### src/rtl/instruction_fetch_if.sv
// -----------------------------------------------------------------------------
// instruction_fetch_if
//   Instruction-memory bus between the fetch stage and the instruction memory.
//   The fetch stage presents an address and the memory returns the word
//   combinationally in the same cycle.
//
//   Signals:
//     mem_address  fetch -> memory   instruction-memory address (= PC)
//     mem_data     memory -> fetch   10-bit instruction word at mem_address
//
//   Modports:
//     master  fetch-stage side (drives the address)
//     slave   memory side (drives the data)
// -----------------------------------------------------------------------------
interface instruction_fetch_if #(
  parameter int ADDR_WIDTH = 8
);
  logic [ADDR_WIDTH-1:0] mem_address;
  logic [9:0]            mem_data;

  modport master (output mem_address, input  mem_data);
  modport slave  (input  mem_address, output mem_data);
endinterface

### src/rtl/instruction_fetch.sv
// -----------------------------------------------------------------------------
// instruction_fetch
//   Single-stage instruction fetch with relative branch, absolute jump, stall,
//   and a halt/resume mechanism. The word read from memory is registered into
//   the Instruction output one cycle after its address is presented; a
//   redirect flushes the wrong-path word and costs one bubble cycle.
//
//   Ports:
//     i_clk               clock, all state updates on the rising edge
//     i_reset             synchronous active-high reset
//     i_stall             hold all fetch state this cycle
//     i_branch_taken      relative redirect for the word on o_instruction
//     i_branch_offset     6-bit two's-complement branch displacement
//     i_jump_taken        absolute redirect for the word on o_instruction
//     i_jump_target       absolute jump address
//     i_resume            leave the HALTED state
//     imem                instruction-memory bus (master side)
//     o_instruction       registered instruction word for decode
//     o_instruction_pc    address o_instruction was fetched from
//     o_instruction_valid o_instruction holds a real, non-flushed word
//     o_halted            fetch is in the HALTED state
// -----------------------------------------------------------------------------
module instruction_fetch #(
  parameter int                    ADDR_WIDTH  = 8,
  parameter logic [ADDR_WIDTH-1:0] RESET_PC    = '0,
  parameter logic [3:0]            HALT_OPCODE = 4'b1111
) (
  input  logic                  i_clk,
  input  logic                  i_reset,
  input  logic                  i_stall,
  input  logic                  i_branch_taken,
  input  logic [5:0]            i_branch_offset,
  input  logic                  i_jump_taken,
  input  logic [ADDR_WIDTH-1:0] i_jump_target,
  input  logic                  i_resume,
  instruction_fetch_if.master   imem,
  output logic [9:0]            o_instruction,
  output logic [ADDR_WIDTH-1:0] o_instruction_pc,
  output logic                  o_instruction_valid,
  output logic                  o_halted
);

  typedef enum logic {
    ST_RUN,
    ST_HALTED
  } state_t;

  state_t                r_state;
  logic [ADDR_WIDTH-1:0] r_pc;
  logic [9:0]            r_instr;
  logic [ADDR_WIDTH-1:0] r_instr_pc;
  logic                  r_valid;

  state_t                w_state_next;
  logic [ADDR_WIDTH-1:0] w_pc_next;
  logic [9:0]            w_instr_next;
  logic [ADDR_WIDTH-1:0] w_instr_pc_next;
  logic                  w_valid_next;

  logic [ADDR_WIDTH-1:0] w_pc_inc;
  logic [ADDR_WIDTH-1:0] w_branch_offset_ext;
  logic [ADDR_WIDTH-1:0] w_branch_target;
  logic                  w_is_halt;

  // Sign-extend the displacement; the sum wraps modulo 2^ADDR_WIDTH.
  assign w_branch_offset_ext = ADDR_WIDTH'($signed(i_branch_offset));
  assign w_branch_target     = r_instr_pc + ADDR_WIDTH'(1) + w_branch_offset_ext;
  assign w_pc_inc            = r_pc + ADDR_WIDTH'(1);
  assign w_is_halt           = (imem.mem_data[9:6] == HALT_OPCODE);

  // Next-state and datapath selection.
  always_comb begin
    // NOTE: every target gets a hold default first so no path infers a latch.
    w_state_next    = r_state;
    w_pc_next       = r_pc;
    w_instr_next    = r_instr;
    w_instr_pc_next = r_instr_pc;
    w_valid_next    = r_valid;

    unique case (r_state)
      ST_RUN: begin
        // Redirects refer to the word on o_instruction, so they only count
        // when that word is real; a flushed or empty slot ignores them.
        if (i_jump_taken && r_valid) begin
          w_pc_next    = i_jump_target;
          w_valid_next = 1'b0;
        end else if (i_branch_taken && r_valid) begin
          w_pc_next    = w_branch_target;
          w_valid_next = 1'b0;
        end else if (!i_stall) begin
          w_instr_next    = imem.mem_data;
          w_instr_pc_next = r_pc;
          w_valid_next    = 1'b1;
          if (w_is_halt) begin
            // PC stays on the halt word; resume steps past it.
            w_state_next = ST_HALTED;
          end else begin
            w_pc_next = w_pc_inc;
          end
        end
      end

      ST_HALTED: begin
        // The halt word was presented on the entry edge; drop it afterwards.
        w_valid_next = 1'b0;
        if (i_resume) begin
          w_state_next = ST_RUN;
          w_pc_next    = w_pc_inc;
        end
      end

      default: begin
        w_state_next = ST_RUN;
      end
    endcase
  end

  // State register; reset overrides everything, including redirects.
  always_ff @(posedge i_clk) begin
    // NOTE: sequential state uses non-blocking assignments so all registers
    // update together from values sampled before the edge.
    if (i_reset) begin
      r_state    <= ST_RUN;
      r_pc       <= RESET_PC;
      r_instr    <= '0;
      r_instr_pc <= '0;
      r_valid    <= 1'b0;
    end else begin
      r_state    <= w_state_next;
      r_pc       <= w_pc_next;
      r_instr    <= w_instr_next;
      r_instr_pc <= w_instr_pc_next;
      r_valid    <= w_valid_next;
    end
  end

  assign imem.mem_address    = r_pc;
  assign o_instruction       = r_instr;
  assign o_instruction_pc    = r_instr_pc;
  assign o_instruction_valid = r_valid;
  assign o_halted            = (r_state == ST_HALTED);

endmodule
### src/flat_wrapper.sv
// flat-port wrapper written by rule: the top's interface ports become plain ports
module instruction_fetch_flat 
#(
  parameter int                    ADDR_WIDTH  = 8,
  parameter logic [ADDR_WIDTH-1:0] RESET_PC    = '0,
  parameter logic [3:0]            HALT_OPCODE = 4'b1111
)
  (i_clk, i_reset, i_stall, i_branch_taken, i_branch_offset, i_jump_taken, i_jump_target, i_resume, o_instruction, o_instruction_pc, o_instruction_valid, o_halted, imem_mem_address, imem_mem_data);
  instruction_fetch_if #(.ADDR_WIDTH(ADDR_WIDTH)) imem_i ();
  input  logic i_clk;
  input  logic i_reset;
  input  logic i_stall;
  input  logic i_branch_taken;
  input  logic [5:0] i_branch_offset;
  input  logic i_jump_taken;
  input  logic [ADDR_WIDTH-1:0] i_jump_target;
  input  logic i_resume;
  output logic [9:0] o_instruction;
  output logic [ADDR_WIDTH-1:0] o_instruction_pc;
  output logic o_instruction_valid;
  output logic o_halted;
  output wire logic [$bits(imem_i.mem_address)-1:0] imem_mem_address;
  input wire logic [$bits(imem_i.mem_data)-1:0] imem_mem_data;
  assign imem_mem_address = imem_i.mem_address;
  assign imem_i.mem_data = imem_mem_data;
  instruction_fetch #(.ADDR_WIDTH(ADDR_WIDTH), .RESET_PC(RESET_PC), .HALT_OPCODE(HALT_OPCODE)) u_core (.i_clk(i_clk), .i_reset(i_reset), .i_stall(i_stall), .i_branch_taken(i_branch_taken), .i_branch_offset(i_branch_offset), .i_jump_taken(i_jump_taken), .i_jump_target(i_jump_target), .i_resume(i_resume), .imem(imem_i), .o_instruction(o_instruction), .o_instruction_pc(o_instruction_pc), .o_instruction_valid(o_instruction_valid), .o_halted(o_halted));
endmodule
### config.mk
export PLATFORM = asap7
export DESIGN_NAME = instruction_fetch_flat
export DESIGN_NICKNAME = d
export VERILOG_FILES = /design/src/rtl/instruction_fetch_if.sv /design/src/rtl/instruction_fetch.sv /design/src/flat_wrapper.sv
export SDC_FILE = /design/constraint.sdc
export NUM_CORES = 1
export LEC_CHECK = 0
export ABC_AREA = 0
export BUFFER_PORTS_ARGS = -buffer_cell BUFx4_ASAP7_75t_R
export CAP_MARGIN = 20
export CORE_MARGIN = 1
export CORE_UTILIZATION = 50
export CORNER = BC
export CTS_CLUSTER_DIAMETER = 8
export CTS_CLUSTER_SIZE = 20
export DETAILED_ROUTE_END_ITERATION = 10
export PLACE_DENSITY = 0.78
export SYNTH_ARGS = -nofsm -noshare
export SYNTH_HDL_FRONTEND = slang
export SYNTH_SLANG_ARGS = --single-unit
### constraint.sdc
# times in ps, capacitances in fF
create_clock -name i_clk -period 270 [get_ports i_clk]
set_input_delay 27 -clock i_clk [delete_from_list [all_inputs] [get_ports i_clk]]
set_output_delay 27 -clock i_clk [all_outputs]
set_load 10 [all_outputs]
Word level (Yosys, flattened, before mapping)
Cells that the tools add are included. Widths: inputs -> output; s select.

Register bits: 28. Latch bits: 0. Memory bits (writable): 0. Memory bits (read-only): 0. Input port bits: 30. Output and inout bits: 28. Logic and storage cells: 36. Memories: 0.

$add $sub $neg: 3. Multipliers: 0. Div/mod/pow operators: 0. Magnitude comparators: 0. Equal/unequal tests: 4. Shift operators: 0. Multiplexer cells: 16. Bitwise logic cells: 4. Reductions and logical operators: 4.

Operators by type and width (number): $mux 8 (5); $add 8x1->8 const B (2); $pmux 8 s2 (1); $add 8x8->8 (1); $mux 1 (8); $eq 4x4->1 const B (1); $ne 4x2->1 const B (1); $ne 4x4->1 const B (1); $not 1->1 (4); $pmux 1 s2 (2); $reduce_and 4->1 (1); $reduce_and 3->1 (1); $logic_and 1x1->1 (2); $ne 2x2->1 const B (1).

Depth between registers and ports, before layout
Gate-level depths: netlist (run 1).

Word-level depth: 6. Mapped depth: 10. Depth with buffers taken out: 10.

Worst setup path after synthesis (run 1)
Ideal clock, no wire load.

Path type: reg2reg. From: register u_core.r_instr_pc[0], in the netlist u_core.o_instruction_pc[0]. To: register u_core.r_pc[6], in the netlist u_core.imem.mem_address[6]. Setup time: 9.6 ps. Data arrival time: 224.6 ps. Data required time: 260.4 ps. Path slack: 35.8 ps. Stages on the path, launching flop included: 11. Buffers on the path: 0. Clock period less this slack: 234.2 ps. Cells stage by stage: DFFHQNx1 > INVx3 > OR2x2 > FAx1 > INVx1 > MAJx2 > AO221x1 > NAND2x1 > XNOR2x2 > AO21x1 > AO32x1.

Longest elaborated chain between the ends: 5.

RTL lines: start, declared (line instruction_fetch.sv:51) `logic [ADDR_WIDTH-1:0] r_instr_pc;`; start signal, assigned (line instruction_fetch.sv:132) `r_instr_pc <= w_instr_pc_next;`; $add 8x1->8 (line instruction_fetch.sv:67) `assign w_branch_target = r_instr_pc + ADDR_WIDTH'(1) + w_branch_offset_ext;`; $add 8x8->8 (line instruction_fetch.sv:67); $mux 8 (line instruction_fetch.sv:87) `end else if (i_branch_taken && r_valid) begin`; $mux 8 (line instruction_fetch.sv:84) `if (i_jump_taken && r_valid) begin`; $pmux 8 s2 (line instruction_fetch.sv:80) `unique case (r_state)`; end signal, assigned (line instruction_fetch.sv:130) `r_pc <= w_pc_next;`; end, declared (line instruction_fetch.sv:49) `logic [ADDR_WIDTH-1:0] r_pc;`.

Every way passes these cells. A chain may end at the register's enable or synchronous reset.

Final worst setup path (run 1)
Same ends and word-level chain as after synthesis.

==> metrics.md, run 1 <==
| Metric | Value |
|---|---|
| Area contributors post-synth | DFFHQNx1 32%, OA211x2 10%, OR3x1 7.8%, INVx1 5.8%, XNOR2x2 4.4% |
| Core Region | between 50 and 60 sq um |
| Critical path arrival | between 200 and 300 ps |
| First-pass GRT wire length | 919 um |
| Ys Warns | 1 |
| Placed cell area | 32.6 sq um |
| CTS Root Cell | BUFx2 |
| Routed vias/inst | 6.79 |
| R2R cell count | 10 |
| LEAKAGE | 22.0 nW |
| Clock Power Share | 0.152 |
| Post-Syn Instances | 214 |
| Total GRT Usage | 0.0828 |
| Worst hold path type | in2reg |
| Unique cell type count in the Yosys netlist | 35 |
| Seq. cell area | between 8 and 9 sq um |
| Post-synth top area share | 0.317 |
| DRC | 0 |
| Clock sinks | 28 |
| PortBufs | 57 |
| Final antenna-violating net count | 0 |
| Hold Fails Final Rpt | 0 |
| Crit path max fanout | 5 |
| CTS tree | built |
| Status | complete, no violations |
| Peak Freq | 4420 MHz |
| DP Wirelength | 447 um |
| GRT overflow | 0 |
| Worst-Skew Late Latency | 39 ps |
| Drt total wl | 568 um |
| Worst hold stages | 3 |
| Vias in the first global route | 1993 |
| Setup Viol. Count Final | 0 |
| Dpl cells | approximately 320 |
| RSZ-0062 raised after global routing | false |
| Switch share | 0.367 |
| Post-CTS setup buffer count | 0 |
| Pre-Repair DR Iteration Count | 2 |
| CP endpoint kind | register |
| Share of power burned in registers | 0.413 |
| Total CTS buffers | 3 |
| Relative slew slack | 0.688 |
| Vias post-DR | ~2200 |
| Bufs on Longest Clock Path | 2 |
| Worst setup SP type | register |
| WP data required | 311 ps |
| Die area | 84.3 sq um |
| Minimum clock period after layout | 226 ps |
| DIE WIDTH | 9.18 um |
| Multi-input combinational cell area | 15.0 sq um |
| I/O pins | 58 |
| Largest net degree at the start of global routing | 26 |
| Max-slew violations | 0 |
| NumNets Final | 300 |
| Most frequent cells in the layout | 57 x BUFx4, 34 x INVx1, 28 x DFFHQNx1, 23 x OR3x1, 23 x OA211x2 |
| Worst hold slack | 9.60 ps |
| Share of layout cells above drive strength 1 | 0.478 |
| NetSw | roughly 0.00016 W |
| VDD IR-drop max | 3.20 mV |
| Fin area | 32.9 sq um |
| Die Y | 9.18 um |
| Worst-path clk slew | ~36 ps |
| Diode count | 0 |
| GPL Wtd Cong | 0.546 |
| Area growth from synthesis to layout | 27.7% |
| H-tree Lvls | 1 |
| Int Pwr | 0.000279 W |
| Setup TNS | 0 ps |
| Worst-margin pin slew | 99.9 ps |
| Synth area leader | DFFHQNx1 |
| Maxcap violations | 0 |
| FILL cells | 290 |
| Yosys reg bits | 28 |
| Gate power share | 0.435 |
| Syn avg cell area | ~0.12 sq um |
| Syn Std Cell Area | between 20 and 30 sq um |
| Net Count, Synth | between 200 and 250 |
| Setup Skew | 4.22 ps |
| Final non-filler cell total | 320 |
| WL/cell | 1.78 um |
| Kind of critical path | reg2reg |
| Power Density | 13400 nW/um^2 |
| Site row count | 26 |
| Post-cts sizing count | 0 |
| Commonest non-fill, non-tap cell in the layout | BUFx4 |
| Seq/Total Area, Yosys | 0.317 |
| Detailed Route Iter0 Violations | 51 |
| Initial Utilization | 0.515 |
| Crit share post-route | 0.837 |
worst max-delay path, stage by stage (launching register included):
cell,delay (ps)
DFFHQNx1,46
INVx3,10
OR2x2,20
FAx1,22
INVx1,12
MAJx2,24
AO221x1,22
NAND2x1,11
XNOR2x2,26
AO21x1,14
AO32x1,22
flip-flops by register name (all words and copies together), names as in the netlist:
name / flops
u_core.o_instruction_valid: 1
u_core.o_halted: 1
u_core.imem.mem_address: 8
u_core.o_instruction_pc: 8
u_core.o_instruction: 10
synthesized netlist by cell type:
cell type and number:
INVx3 1, AND3x2 1, NAND2x1 8, XOR2x2 2
AO33x2 1, OA21x2 7, INVx1 34, MAJx2 3
OR2x2 3, OR5x1 2, XNOR2x1 2, XNOR2x2 7
NOR2x1 4, DFFHQNx1 28, AOI21x1 3, BUFx2 10
AND3x1 6, AND4x1 1, AO32x1 8, OAI21x1 4
OA211x2 23, AO221x1 3, AND2x2 6, AO21x1 10
OA31x2 1, OA222x2 1, INVx4 2, FAx1 1
OR2x4 2, AO22x1 1, INVx2 3, OR3x2 1
AOI211x1 1, AOI22x1 1, OR3x1 23
cell families (layout without fill, tap and decap cells):
kind of cell | after synthesis | count (layout) | synth area share
compound gates | 64 | 64 | 0.289
simple gates | 57 | 57 | 0.200
buf+inv | 50 | 104 | 0.102
flops | 28 | 28 | 0.317
xor+xnor | 11 | 11 | 0.0695
fa+ha+maj | 4 | 4 | 0.0232
power groups by stage:
stage	Sequential, W	Clock [W]	Combinational (W)
after global placement	0.000188	0	0.000191
final	0.000182	0.0000669	0.000192
after floorplan	0.000187	0	0.000144
after global routing	0.000183	0.0000713	0.000198
after detailed placement	0.000188	0	0.000191
after CTS	0.000182	0.0000680	0.000192
routing by layer:
layer	track usage	wire [um]
M7	0	0
M6	0	0
M4	0.0201	51
M5	0.0300	30
M3	0.152	254
M2	0.201	231
worst paths after layout:
| kind | start | endpoint | slack, ps |
|---|---|---|---|
| setup reg to reg | u_core.o_instruction_pc[0]$_SDFFE_PP0P_ | u_core.imem.mem_address[6]$_SDFFE_PP0P_ | 44 |
| hold reg to reg | u_core.imem.mem_address[4]$_SDFFE_PP0P_ | u_core.imem.mem_address[4]$_SDFFE_PP0P_ | 46 |
| setup / recovery | u_core.o_instruction_pc[0]$_SDFFE_PP0P_ | u_core.imem.mem_address[6]$_SDFFE_PP0P_ | 44 |
| hold / removal | i_reset | u_core.imem.mem_address[0]$_SDFFE_PP0P_ | 10 |
layout make-up:
cell class                 instances  area share
sequential                        28       0.248
timing repair buffer              60       0.184
clock inverter                     1     0.00221
tap                               52      0.0460
multi-input combinational        136       0.455
clock buffer                       3     0.00664
inverter                          40      0.0580
per-stage QoR:
step,power [W],worst slack [ps],utilization
final,0.000441,44.0,0.658
after global routing,0.000453,37.1,0.658
after CTS,0.000443,44.2,0.658
after detailed placement,0.000380,39.5,0.651
after global placement,0.000379,43.6,0.651
after floorplan,0.000331,35.8,-
repair_timing:
| action | in CTS | in global routing |
|---|---|---|
| endpoints found under the setup margin | 0 | 0 |
| endpoints found under the hold margin | 2 | 0 |
| hold buffers | 1 | 0 |
Power figures use the tool's default switching activity.
==> run 2: changes to the inputs <==
==> constraint.sdc (replaced) <==
# times in ps, capacitances in fF
create_clock -name i_clk -period 210 [get_ports i_clk]
set_input_delay 21 -clock i_clk [delete_from_list [all_inputs] [get_ports i_clk]]
set_output_delay 21 -clock i_clk [all_outputs]
set_load 10 [all_outputs]
==> run 2 against run 1 <==
Against the previous run:
- the flow now finishes with violations (setup timing)
- sequential power up 29%
- first-iteration DRC count down 18%
- die area unchanged
- via count up 3.3%
- sequential share of layout area down 0.56 points
- register-to-register slack worse by 50 ps
- count of clock-buffer cells in the layout unchanged
- flip-flop and latch count unchanged
- worst setup slack worse by 50 ps
- hold slack worse by 5.9 ps
- maximum frequency up 4.7%
- critical path type unchanged
- critical endpoint unchanged
==> metrics.md, run 2 (synthesis results as in run 1) <==
| Metric | Value |
|---|---|
| Status | complete, but fails checks |
| Failing checks | setup timing |
| DRC | 0 (unchanged) |
| Share of power burned in registers | 0.407 (-0.006) |
| GPL Wtd Cong | 0.531 (-2.7%) |
| Die Y | 9.18 um (unchanged) |
| Vias post-DR | 2245 (+3.3%) |
| Peak Freq | 4630 MHz (+4.7%) |
| RSZ-0062 raised after global routing | true |
| Relative slew slack | 0.678 (-0.00980) |
| Critical path arrival | 246 ps (-21 ps) |
| NetSw | 0.000211 W (+30%) |
| Site row count | 26 (unchanged) |
| Worst hold stages | 3 (unchanged) |
| H-tree Lvls | 1 (unchanged) |
| Int Pwr | 0.000364 W (+30%) |
| Maxcap violations | 0 (unchanged) |
| Final antenna-violating net count | 0 (unchanged) |
| Setup TNS | -14.5 ps (-14.5 ps) |
| Worst hold path type | in2reg |
| Drt total wl | 573 um (+0.88%) |
| Setup Viol. Count Final | 3 (+3) |
| Setup Skew | 3.41 ps (-0.807 ps) |
| Post-CTS setup buffer count | 0 (unchanged) |
| Detailed Route Iter0 Violations | 42 (-18%) |
| Largest net degree at the start of global routing | 26 (unchanged) |
| Die area | 84.3 sq um (unchanged) |
| Max reg flops | 10 (unchanged) |
| NumNets Final | 308 (+2.7%) |
| Worst-Skew Late Latency | 39 ps (about the same) |
| Gate power share | 0.442 (+0.007) |
| Crit path max fanout | 2 (-3) |
| Area growth from synthesis to layout | 30.6% |
| WP data required | 240 ps (-70 ps) |
| Most frequent cells in the layout | 57 x BUFx4, 34 x INVx1, 28 x DFFHQNx1, 23 x OR3x1, 23 x OA211x2 |
| Total GRT Usage | 0.0839 (+0.00105) |
| Share of layout cells above drive strength 1 | 0.493 (+0.0151) |
| R2R cell count | 10 (unchanged) |
| Power Density | 17100 nW/um^2 (+27%) |
| Pre-Repair DR Iteration Count | 4 (+2) |
| CTS tree | built |
| Core Region | 50.0 sq um (unchanged) |
| Kind of critical path | reg2reg |
| Worst-margin pin slew | 103 ps (+3.14 ps) |
| CTS Root Cell | BUFx2 |
| Flop2flop setup slack | -6 ps (-50 ps) |
| Detail Route M3 WL | 268 um (+5.5%) |
| M2 Routed Length | 214 um (-7.4%) |
| Diode count | 0 (unchanged) |
| Max-slew violations | 0 (unchanged) |
| Initial Utilization | 0.515 (unchanged) |
| Worst-path clk slew | 35 ps (about the same) |
| PortBufs | 57 (unchanged) |
| GRT overflow | 0 (unchanged) |
| Switch share | 0.366 (-0.00119) |
| Total CTS buffers | 3 (unchanged) |
| Clock sinks | 28 (unchanged) |
| VDD IR-drop max | 4.05 mV (+27%) |
| WL/cell | 1.75 um (-1.6%) |
| Worst setup SP type | register |
| Wire length on M4 | 55 um (+7.8%) |
| DP Wirelength | 453 um (+1.3%) |
| Vias in the first global route | 2144 (+7.6%) |
| Minimum clock period after layout | 216 ps (-10.2 ps) |
| Routed vias/inst | 6.84 (+0.79%) |
| DIE WIDTH | 9.18 um (unchanged) |
| Crit share post-route | 1.03 (+0.190) |
| First-pass GRT wire length | 926 um (+0.76%) |
| Hold Fails Final Rpt | 0 (unchanged) |
| Bufs on Longest Clock Path | 2 (unchanged) |
| Clock Power Share | 0.151 (about the same) |
| I/O pins | 58 (unchanged) |
| Final worst setup slack | -5.80 ps (-49.8 ps) |
| LEAKAGE | 22.9 nW (+4.1%) |
| Dpl cells | 323 (+2.5%) |
| Final non-filler cell total | 328 (+2.5%) |
| Commonest non-fill, non-tap cell in the layout | BUFx4 |
| CP endpoint kind | register |
-- run 2: changes by cell type in the layout (fill, tap and decap cells not counted), sizes merged --
cell	delta
BUF	+8
-- run 2: cell type report --
class	instances	area (sq um)
clock buffers	3	0.219
clock inverters	1	0.0729
fillers	300	16.3
inverters	40	1.91
multi-input cells	136	15.0
flip-flops and latches	28	8.16
well taps	52	1.52
repair buffers	68	6.82
-- run 2: path summary, 6_finish.rpt --
kind                                      startpoint                                      end
max          u_core.o_instruction_pc[0]$_SDFFE_PP0P_  u_core.imem.mem_address[6]$_SDFFE_PP0P_
min                                          i_reset  u_core.imem.mem_address[0]$_SDFFE_PP0P_
max reg2reg  u_core.o_instruction_pc[0]$_SDFFE_PP0P_  u_core.imem.mem_address[6]$_SDFFE_PP0P_
min reg2reg  u_core.imem.mem_address[4]$_SDFFE_PP0P_  u_core.imem.mem_address[4]$_SDFFE_PP0P_
-- run 2: worst max-delay path: stages (launching register included) --
cell	delay (ps)
DFFHQNx1	46
INVx3	6
OR2x2	18
FAx1	20
INVx1	11
MAJx2	22
AO221x1	22
NAND2x1	9
XNOR2x2	21
AO21x1	13
AO32x1	18
-- run 2: repair_timing --
action / 4_1_cts / 5_1_grt
setup endpoints to repair: 3 / 4
pin swaps: 2 / 1
endpoints found under the hold margin: 2 / 0
hold buffers: 1 / 0
gates resized for setup: 0 / 0
-- run 2: per-layer routing --
| metal | part of all wire | GRT usage | vias up |
|---|---|---|---|
| M4 | 0.096 | 0.0239 | 47 |
| M2 | 0.37 | 0.186 | 1185 |
| M3 | 0.47 | 0.158 | 143 |
| M5 | 0.061 | 0.0410 | 0 |
| M1 | - | - | 870 |
| M7 | 0 | 0 | - |
| M6 | 0 | 0 | 0 |
-- run 2: power groups by stage --
stage / registers [W] / logic [W] / clock network, W
floorplan: 0.000240 / 0.000185 / 0
global placement: 0.000241 / 0.000253 / 0
detailed placement: 0.000241 / 0.000253 / 0
CTS: 0.000234 / 0.000255 / 0.0000876
global route: 0.000235 / 0.000262 / 0.0000924
finish: 0.000234 / 0.000254 / 0.0000869
-- run 2: stage by stage --
| stage | hold slack, ps | util | setup slack, ps | area, sq um | power [W] |
|---|---|---|---|---|---|
| final | 3.68 | 0.673 | -5.80 | 33.7 | 0.000575 |
| after global placement | 36.3 | 0.666 | -4.97 | 33.3 | 0.000494 |
| after global routing | 3.23 | 0.673 | -15.0 | 33.7 | 0.000590 |
| after floorplan | 15.7 | - | -20.8 | 25.8 | 0.000425 |
| after CTS | 2.76 | 0.673 | -5.84 | 33.7 | 0.000576 |
| after detailed placement | 36.5 | 0.666 | -9.40 | 33.3 | 0.000495 |
